[src/rtl/req_capture_4.sv]
// Four-channel request capture: synchronise, rising-edge detect, hold sticky
// pending bits until acknowledged by pcode, and flag events lost while pending.
module req_capture_4 #(
   parameter int SYNC_STAGES = 2
) (
   input  logic       clk,
   input  logic       rst,
   input  logic [4:1] req_in,
   input  logic [4:1] enable,
   input  logic       ack,
   input  logic [2:0] ack_code,
   input  logic       ovf_clr,
   output logic [4:1] x,
   output logic       irq,
   output logic [4:1] overflow
);

   logic [4:1] sync [1:SYNC_STAGES];
   logic [4:1] prev;
   logic [4:1] pending;
   logic [4:1] ovf;
   logic [4:1] edge_det;
   logic [4:1] clr;
   logic [4:1] pending_nxt;
   logic [4:1] ovf_nxt;

   always_comb begin
      // NOTE: every variable gets a default before any conditional logic, so
      // no path can leave one unassigned and infer a latch.
      clr = '0;
      for (int n = 1; n <= 4; n++) begin
         clr[n] = ack && (ack_code == 3'(n));
      end
      edge_det    = sync[SYNC_STAGES] & ~prev & enable;
      // A new edge beats a same-cycle clear: the old event is consumed, the new one kept.
      pending_nxt = edge_det | (pending & ~clr);
      // A fresh overflow beats ovf_clr; a same-cycle clear of the channel means nothing was lost.
      ovf_nxt     = (edge_det & pending & ~clr) | (ovf & {4{~ovf_clr}});
   end

   always_ff @(posedge clk or posedge rst) begin
      if (rst) begin
         // NOTE: the synchroniser array is reset too, so in-flight samples are
         // discarded and a request held through reset yields exactly one event.
         for (int i = 1; i <= SYNC_STAGES; i++) begin
            sync[i] <= '0;
         end
         prev    <= '0;
         pending <= '0;
         ovf     <= '0;
      end else begin
         // NOTE: non-blocking so each stage takes its neighbour's pre-edge
         // value; blocking here would collapse the chain into one flop.
         sync[1] <= req_in;
         for (int i = 2; i <= SYNC_STAGES; i++) begin
            sync[i] <= sync[i-1];
         end
         prev    <= sync[SYNC_STAGES];
         pending <= pending_nxt;
         ovf     <= ovf_nxt;
      end
   end

   assign x        = pending;
   assign irq      = |pending;
   assign overflow = ovf;

endmodule

[config.mk]
export PLATFORM = asap7
export DESIGN_NAME = req_capture_4
export DESIGN_NICKNAME = d
export VERILOG_FILES = /design/src/rtl/req_capture_4.sv
export SDC_FILE = /design/constraint.sdc
export NUM_CORES = 1
export LEC_CHECK = 0
export BUFFER_PORTS_ARGS = -buffer_cell BUFx3_ASAP7_75t_R
export CAP_MARGIN = 20
export CORE_ASPECT_RATIO = 1.2
export CORE_MARGIN = 1.2
export CORE_UTILIZATION = 48
export CORNER = WC
export DETAILED_ROUTE_END_ITERATION = 10
export GPL_TIMING_DRIVEN = 0
export PLACE_DENSITY = 0.79
export SLEW_MARGIN = 10
export SYNTH_ARGS = -nofsm -noshare
export SYNTH_HDL_FRONTEND = slang
export SYNTH_SLANG_ARGS = --single-unit
[constraint.sdc]
# times in ps, capacitances in fF
create_clock -name clk -period 390 [get_ports clk]
set_input_delay 117 -clock clk [delete_from_list [all_inputs] [get_ports clk]]
set_output_delay 117 -clock clk [all_outputs]
set_load 2 [all_outputs]
-- After elaboration in Yosys (flattened, before gate mapping)
Cells that the tools add are included.
- register bits after elaboration: 20
- output and inout port bits: 9
- equality and inequality tests: 4
- bitwise logic cells: 11
- reduce and logical (&&, ||, !) cells: 5
- operators by type and width (cell ; count):
    bitwise AND 4 bit ; 6
    NOT 4 bit ; 2
    OR 4 bit ; 2
    == test 3 x 2 -> 1 bit (second input constant) ; 2
    logical AND 1 bit ; 4
    OR reduction 4 bit ; 1
    == test 3 x 1 -> 1 bit (second input constant) ; 1
    == test 3 bit (second input constant) ; 1
    NOT 1 bit ; 1

-- Longest topological paths before layout
Gate-level depths: netlist of the first run.
- word-level depth: 6
- mapped depth: 4

-- Least setup slack after synthesis of the first run
OpenSTA, ideal clock, no wires.
- path kind: register -> output
- from: register pending, in the netlist x[3]
- to: output irq
- arrival: 164.4 ps
- required time: 273.0 ps
- slack: 108.6 ps
- stages on the path, launching flop included: 3
- buffers on the path: 0
- cells stage by stage: DFFASRHQNx1 AND4x1 INVx1
- word-level cells in the longest chain between the ends: 1
- ends and longest elaborated chain (what ; line ; text):
    start: declaration ; 20 ; logic [4:1] pending;
    start signal: assignment ; 59 ; pending <= pending_nxt;
    OR reduction 4 bit ; 65 ; assign irq = |pending;
    end: declaration ; 14 ; output logic irq,
No other way between the ends.

-- Final worst setup path of the first run
- from: register pending, in the netlist x[2]
- to: output irq
Same word-level chain as after synthesis.

==> results.json, run 1 <==
{
  "h-tree-depth": 1,
  "hold_viol_final": 0,
  "grt_pass1_vias": 718,
  "p_leak_nw": 130,
  "num_vias": 698,
  "grt_max_degree": 21,
  "num_rows": 18,
  "status": "complete, no violations",
  "netlist.area_leader.share_pct": 70.0,
  "synth_cell_types": 13,
  "synth_top_cell_by_area": "DFFASRHQNx1",
  "ir_drop_v": 0.00235,
  "worst-path-max-fanout": 2,
  "grt-ovfl-total": 0,
  "worstMarginPinSlew_ps": 249,
  "setup_viol": 0,
  "drt_iter0_markers": 7,
  "n_antenna_cell": 0,
  "port-buffer-count": 23,
  "path_cells": "AND4x1 > INVx1 > BUFx3",
  "ys_warn_count": 1,
  "die_h_um": 7.60,
  "synthTopCellsByArea": "DFFASRHQNx1, INVx1, OR4x1",
  "power.total_uw": 80.3,
  "crit_end": "irq",
  "avgSynthCellArea_um2": 0.162,
  "synth-seq-cells": 20,
  "p_per_area_mw_per_mm2": 5320,
  "fmax_mhz": 2660,
  "dr.pass1.iters": 2,
  "reg2reg_to": "overflow[3]$_DFF_PP0_",
  "startpoint_type": "register",
  "maxCapViolCount": 0,
  "endpoint_kind": "primary output",
  "synthesis.area_um2": 10.8,
  "grt_use_total_pct": 4.46,
  "fin_nets": 131,
  "clkLatencyLatePin_ps": 66,
  "gp_congestion": 0.464,
  "wl_m2_um": 50,
  "final_common_cell": "BUFx3",
  "place_area_um2": 14.7,
  "drc": 0,
  "core-area_um2": 20.7,
  "post_drt_wl_per_cell_um": 1.13,
  "cts_tree": "done",
  "clk_pin_slew_ps": 48,
  "setup_tns_ps": 0,
  "die-area_um2": 51.2,
  "cts_root_buf": "BUFx2",
  "cts_buffers": 3,
  "area_delta_synth_final_pct": 39.3,
  "ios": 24,
  "ys_seq_area_share_pct": 70.0,
  "min-delay-start": "req_in[2]",
  "skew_ps": 0.471,
  "r2r_slack_ps": 105,
  "synth_cells": 67,
  "dp_slack_ps": 79.9,
  "via_per_inst": 4.65,
  "r2r_cells": 4,
  "min_period_ps": 375,
  "crit_start": "x[2]$_DFF_PP0_",
  "setup_ws_ps": 14.6,
  "highest_layer": "M5",
  "maxSlewHeadroom_pct": 22.1,
  "worstPathArrival_ps": 258,
  "route.m4.wl_um": 22,
  "fin_area_um2": 15.1,
  "clock_path_buffers": 2,
  "layout_worst_path_cycle_share_pct": 96.3,
  "final-max-slew-violation-count": 0,
  "rsz0062_at_grt": "no",
  "required_ps": 273,
  "ant_nets": 0,
  "path_class": "register to primary output",
  "fillCellCount": 114,
  "grt_pass1_wl_um": 286,
  "wirelength_um": 169,
  "rr_startpoint": "x[3]$_DFF_PP0_",
  "die_x_um": 6.74,
  "drive_gt1_share_pct": 28.1,
  "route.m3.wl_um": 86,
  "dp_hpwl_um": 143,
  "cpPeakStageDelay_ps": 100,
  "layout_common_cells": "BUFx3, INVx1, DFFASRHQNx1, TIEHIx1, BUFx2",
  "cts.sinks": 20,
  "hold_path.class": "input port to register",
  "start_util_pct": 52.3,
  "slowest_stage": "DFFASRHQNx1"
}
layout make-up:
| type | count | area (µm²) | share of cell area [%] |
|---|---|---|---|
| buffer | 3 | 0.262 | 1.74 |
| clock buffer | 3 | 0.219 | 1.45 |
| inverter | 25 | 1.09 | 7.25 |
| multi-input combinational | 18 | 1.85 | 12.3 |
| sequential | 20 | 7.58 | 50.2 |
| tap | 36 | 1.05 | 6.96 |
| tie | 20 | 0.875 | 5.80 |
| timing repair buffer | 25 | 2.16 | 14.3 |
layer usage:
layer | GRT usage [%] | vias to the layer above
M1 | - | 277
M6 | 0 | 0
M5 | 2.16 | 0
M2 | 8.16 | 370
M4 | 2.48 | 11
M3 | 9.11 | 40
M7 | 0 | -
power breakdown:
group / internal, mW / total [mW] / switching (mW) / leakage, nW
clock network: 0.00624 / 0.0190 / 0.0127 / 2.83
logic: 0.00892 / 0.0178 / 0.00879 / 78.1
registers: 0.0419 / 0.0436 / 0.00167 / 49.0
total: 0.0570 / 0.0803 / 0.0232 / 130
cells in the mapped netlist:
library cell	number
AO21x1	3
OR3x1	1
OAI21x1	1
AO32x1	3
AND3x1	3
INVx1	25
AND4x2	1
DFFASRHQNx1	20
AND4x1	1
OAI22x1	1
TIEHIx1	1
BUFx3	3
OR4x1	4
cell families (layout without fill, tap and decap cells):
group | Yosys count | after routing | share of synthesized area (%)
compound gates | 8 | 8 | 8.08
buf+inv | 28 | 56 | 12.5
flops | 20 | 20 | 70.0
other cells | 1 | 20 | 0.404
simple gates | 10 | 10 | 9.02
sequential cells by signal, summed over array words and instances, names as in the netlist:
signal    cells
sync          8
x             4
prev          4
overflow      4
through the flow:
step | hold WS, ps | std cells | utilization [%]
2_1_floorplan | 67.2 | 86 | -
3_3_place_gp | 67.8 | 145 | 71.0
3_5_place_dp | 68.6 | 145 | 71.0
4_1_cts | 40.0 | 150 | 72.8
5_1_grt | 35.8 | 150 | 72.8
6_report | 40.8 | 150 | 72.8
how the worst min path moves through the flow:
stage,end,cells past startpoint
after detailed placement,sync[2]$_DFF_PP0_,1
after global routing,sync[7]$_DFF_PP0_,1
after CTS,sync[5]$_DFF_PP0_,1
final,sync[5]$_DFF_PP0_,1
after floorplan,sync[0]$_DFF_PP0_,1
after global placement,sync[2]$_DFF_PP0_,1
worst max-delay path: cells and delay by family, from the launching register on:
kind | cells | cell delay, ps
AND/OR/NAND/NOR | 1 | 51
buffers and inverters | 2 | 42
flip-flops | 1 | 100
repair_timing:
action	CTS	global route
endpoints found under the setup margin	1	0
hold endpoints to repair	0	0
gates resized for setup	0	0
hold buffers	0	0
setup buffers	2	0
No activity file was read; power rests on OpenSTA's default activity.
==> run 2: changes to the inputs <==
==> constraint.sdc (replaced) <==
# times in ps, capacitances in fF
create_clock -name clk -period 420 [get_ports clk]
set_input_delay 126 -clock clk [delete_from_list [all_inputs] [get_ports clk]]
set_output_delay 126 -clock clk [all_outputs]
set_load 2 [all_outputs]
==> results.json, run 2 (synthesis results as in run 1) <==
{
  "via_per_inst": 4.66,
  "ios": 24,
  "post_cts_resized": 0,
  "min_period_ps": 400,
  "ant_nets": 0,
  "maxCapViolCount": 0,
  "dp_cells": 145,
  "drive_gt1_share_pct": 26.8,
  "final_common_cell": "BUFx3",
  "grt_pass1_wl_um": 285,
  "required_ps": 294,
  "cts_root_buf": "BUFx2",
  "layout_common_cells": "BUFx3, INVx1, DFFASRHQNx1, TIEHIx1, OR4x1",
  "rsz0062_at_grt": "no",
  "ir_drop_v": 0.00218,
  "clkLatencyLatePin_ps": 66,
  "top_register": "sync",
  "slowest_stage": "DFFASRHQNx1",
  "setup_ws_ps": 20.1,
  "clockPowerShare_pct": 24.0,
  "worst-path-max-fanout": 4,
  "maxSlewHeadroom_pct": 22.2,
  "gp_congestion": 0.464,
  "cts_tree": "done",
  "n_antenna_cell": 0,
  "wirelength_um": 169,
  "dp_hpwl_um": 143,
  "whs_ps": 49.8,
  "layout_worst_path_cycle_share_pct": 95.2,
  "wl_m2_um": 50,
  "num_rows": 18,
  "pwr-share-seq_pct": 55.1,
  "p_int_uw": 52.4,
  "route.m3.wl_um": 87,
  "grt_max_degree": 21,
  "hold_viol_final": 0,
  "clk_pin_slew_ps": 48,
  "dp_slack_ps": 101,
  "route.m4.wl_um": 22,
  "grt_pass1_vias": 711,
  "worstMarginPinSlew_ps": 249,
  "worstPathArrival_ps": 274,
  "cts_buffers": 3,
  "endpoint_kind": "primary output",
  "port-buffer-count": 23,
  "status": "complete, no violations",
  "drc": 0,
  "hold_buffers": 0,
  "postCtsSetupBuffers": 0,
  "skew_ps": 0.471,
  "setup_viol": 0,
  "area_delta_synth_final_pct": 38.0,
  "p_per_area_mw_per_mm2": 4950,
  "final-max-slew-violation-count": 0,
  "path_cells": "AND4x1 > INVx1 > BUFx3",
  "drt_iter0_markers": 3,
  "die-area_um2": 51.2,
  "p_switching_uw": 21.5,
  "largest_register_ffs": 8,
  "swShare_pct": 29.0,
  "post_drt_wl_per_cell_um": 1.14,
  "dr.pass1.iters": 2,
  "core-area_um2": 20.7,
  "hold_path.class": "input port to register",
  "num_vias": 690,
  "setup_tns_ps": 0,
  "die_x_um": 6.74,
  "clock_path_buffers": 2,
  "final_cells": 148,
  "path_class": "register to primary output",
  "die_h_um": 7.60,
  "grt-ovfl-total": 0,
  "cpPeakStageDelay_ps": 112,
  "cts.sinks": 20,
  "fin_nets": 129,
  "fmax_mhz": 2500,
  "grt_use_total_pct": 4.43,
  "h-tree-depth": 1,
  "p_leak_nw": 127,
  "power.total_uw": 74.0,
  "startpoint_type": "register",
  "start_util_pct": 52.3,
  "combPwrFrac_pct": 21.0
}
[run 2: changes by cell type in the layout (fill, tap and decap cells not counted), sizes merged]
cell  before  now
BUF       31   29
[run 2: routing by layer]
layer / GRT usage [%] / share of wire (%) / vias up
M1: - / - / 273
M2: 8.09 / 30 / 365
M3: 9.05 / 51 / 41
M4: 2.48 / 13 / 11
M5: 2.16 / 5.3 / 0
M6: 0 / 0 / 0
M7: 0 / 0 / -
[run 2: worst paths after layout]
check,endpoint,cells past startpoint,from,slack [ps]
worst max-delay path,irq,3,x[3]$_DFF_PP0_,20
worst min-delay path,sync[5]$_DFF_PP0_,1,req_in[2],50
worst max register to register,overflow[2]$_DFF_PP0_,4,sync[1]$_DFF_PP0_,176
worst min register to register,sync[2]$_DFF_PP0_,1,sync[6]$_DFF_PP0_,67
max in group asynchronous,x[4]$_DFF_PP0_,2,rst,255
min in group asynchronous,sync[5]$_DFF_PP0_,2,rst,114
[run 2: final cells by class]
cell class | instances | area [µm²]
Timing Repair Buffer | 23 | 2.01
Tap cell | 36 | 1.05
Buffer | 3 | 0.262
Inverter | 25 | 1.09
Multi-Input combinational cell | 18 | 1.85
Sequential cell | 20 | 7.58
Fill cell | 114 | 5.79
Tie cell | 20 | 0.875
Clock buffer | 3 | 0.219
[run 2: power by group through the flow]
stage | logic [mW] | registers, mW | clock network, mW
after global routing | 0.0165 | 0.0409 | 0.0195
final | 0.0155 | 0.0407 | 0.0177
after floorplan | 0.00879 | 0.0415 | 0
after global placement | 0.0153 | 0.0417 | 0
after CTS | 0.0157 | 0.0408 | 0.0182
after detailed placement | 0.0156 | 0.0418 | 0
[run 2: critical path: cells and delay by family (launching register included)]
| family | cells | cell delay (ps) |
|---|---|---|
| buf+inv | 2 | 42 |
| simple gates | 1 | 53 |
| flops | 1 | 112 |
[run 2: metrics by stage]
stage	util (%)	area (µm²)
after floorplan	-	11.7
after global placement	71.0	14.7
after global routing	72.1	14.9
after CTS	72.1	14.9
after detailed placement	71.0	14.7
final	72.1	14.9
==> run 3: changes to the inputs <==
--- a/config.mk
+++ b/config.mk
@@ -12,7 +12,9 @@
 export CORE_UTILIZATION = 48
 export CORNER = WC
 export DETAILED_ROUTE_END_ITERATION = 10
+export GPL_ROUTABILITY_DRIVEN = 0
 export GPL_TIMING_DRIVEN = 0
+export MAX_ROUTING_LAYER = M5
 export PLACE_DENSITY = 0.79
 export SLEW_MARGIN = 10
 export SYNTH_ARGS = -nofsm -noshare
==> constraint.sdc (replaced) <==
# times in ps, capacitances in fF
create_clock -name clk -period 420 [get_ports clk]
set_input_delay 63 -clock clk [delete_from_list [all_inputs] [get_ports clk]]
set_output_delay 63 -clock clk [all_outputs]
set_load 2 [all_outputs]
==> results.json, run 3 (synthesis results as in run 1) <==
{
  "setup_viol": 0,
  "r2r_slack_ps": 175,
  "grt-ovfl-total": 0,
  "area_delta_synth_final_pct": 41.3,
  "post_cts_resized": 0,
  "n_antenna_cell": 0,
  "h-tree-depth": 1,
  "clk_pin_slew_ps": 48,
  "multiInputGateArea_um2": 1.85,
  "postCtsSetupBuffers": 0,
  "drc": 0,
  "required_ps": 357,
  "status": "complete, no violations",
  "reg2reg_to": "overflow[2]$_DFF_PP0_",
  "place_area_um2": 14.7,
  "hold_path.class": "input port to register",
  "clkLatencyLatePin_ps": 66,
  "grt_max_degree": 21,
  "fillCellCount": 114,
  "wirelength_um": 171,
  "dp_hpwl_um": 143,
  "p_int_uw": 52.8,
  "worstMarginPinSlew_ps": 249,
  "ir_drop_v": 0.00202,
  "top_register": "sync",
  "die-area_um2": 51.2,
  "worstPathArrival_ps": 273,
  "die_h_um": 7.60,
  "p_switching_uw": 21.5,
  "endpoint_kind": "primary output",
  "swShare_pct": 28.9,
  "ant_nets": 0,
  "seqCellArea_um2": 7.58,
  "fmax_mhz": 2970,
  "start_util_pct": 52.3,
  "cts_buffers": 3,
  "cts.sinks": 20,
  "via_per_inst": 4.63,
  "dr.pass1.iters": 2,
  "port-buffer-count": 23,
  "worst-path-max-fanout": 4,
  "combPwrFrac_pct": 21.7,
  "hold_viol_final": 0,
  "grt_pass1_vias": 725,
  "die_x_um": 6.74,
  "setup_tns_ps": 0,
  "post_drt_wl_per_cell_um": 1.12,
  "p_per_area_mw_per_mm2": 4860,
  "layout_worst_path_cycle_share_pct": 80.1,
  "fin_nets": 134,
  "rsz0062_at_grt": "no",
  "grt_pass1_wl_um": 294,
  "fin_area_um2": 15.3,
  "clockPowerShare_pct": 23.6,
  "maxSlewHeadroom_pct": 22.2,
  "largest_register_ffs": 8,
  "power.total_uw": 74.5,
  "final_common_cell": "BUFx3",
  "core-area_um2": 20.7,
  "rr_startpoint": "sync[1]$_DFF_PP0_",
  "holdPathStages": 2,
  "num_rows": 18,
  "num_vias": 708,
  "startpoint_type": "register",
  "skew_ps": 0.508,
  "p_leak_nw": 132,
  "holdPathEnd": "sync[5]$_DFF_PP0_",
  "grt_use_total_pct": 5.93,
  "min-delay-start": "req_in[2]",
  "maxCapViolCount": 0,
  "path_class": "register to primary output",
  "drt_iter0_markers": 8,
  "r2r_cells": 4,
  "cts_root_buf": "BUFx2",
  "ios": 24,
  "layout_common_cells": "BUFx3, INVx1, DFFASRHQNx1, TIEHIx1, BUFx2",
  "min_period_ps": 336,
  "drive_gt1_share_pct": 29.9,
  "pwr-share-seq_pct": 54.7,
  "clock_path_buffers": 2,
  "cts_tree": "done",
  "final-max-slew-violation-count": 0
}
-- run 3: power by group through the flow --
stage | registers [mW] | clock network [mW] | logic [mW]
global placement | 0.0417 | 0 | 0.0153
floorplan | 0.0415 | 0 | 0.00879
detailed placement | 0.0418 | 0 | 0.0156
global route | 0.0409 | 0.0195 | 0.0171
CTS | 0.0408 | 0.0182 | 0.0163
finish | 0.0407 | 0.0176 | 0.0162
-- run 3: through the flow --
stage / instances / hold slack, ps / utilization, % / worst slack (ps)
after floorplan: 86 / 44.1 / - / 188
after global placement: 145 / 67.6 / 71.0 / 166
after detailed placement: 145 / 67.7 / 71.0 / 164
after CTS: 153 / 12.0 / 73.8 / 81.0
after global routing: 153 / 8.13 / 73.8 / 69.9
final: 153 / 13.3 / 73.8 / 83.6
-- run 3: repair_timing --
action / CTS / global route
endpoints found under the setup margin: 0 / 0
hold buffers: 5 / 0
hold endpoints to repair: 5 / 0
-- run 3: worst max path at each step --
stage,start,end,slack [ps]
4_1_cts,x[3]$_DFF_PP0_,irq,81
2_1_floorplan,sync[1]$_DFF_PP0_,overflow[2]$_DFF_PP0_,188
6_report,x[3]$_DFF_PP0_,irq,84
3_3_place_gp,x[3]$_DFF_PP0_,irq,166
5_1_grt,x[3]$_DFF_PP0_,irq,70
3_5_place_dp,x[3]$_DFF_PP0_,irq,164
-- run 3: critical path: stages, from the launching register on --
cell and delay, ps:
DFFASRHQNx1 112, AND4x1 53, INVx1 13, BUFx3 29
-- run 3: layer usage --
layer / routed length, µm / GRT usage [%]
M2: 53 / 8.40
M3: 86 / 9.36
M4: 20 / 2.22
M5: 10 / 2.24
M6: 0 / -
M7: 0 / -
-- run 3: area by class of cell --
type / instances / share of cell area, %
Tap cell: 36 / 6.86
Tie cell: 20 / 5.71
Buffer: 3 / 1.71
Inverter: 25 / 7.14
Multi-Input combinational cell: 18 / 12.1
Timing Repair Buffer: 28 / 15.5
Sequential cell: 20 / 49.5
Clock buffer: 3 / 1.43
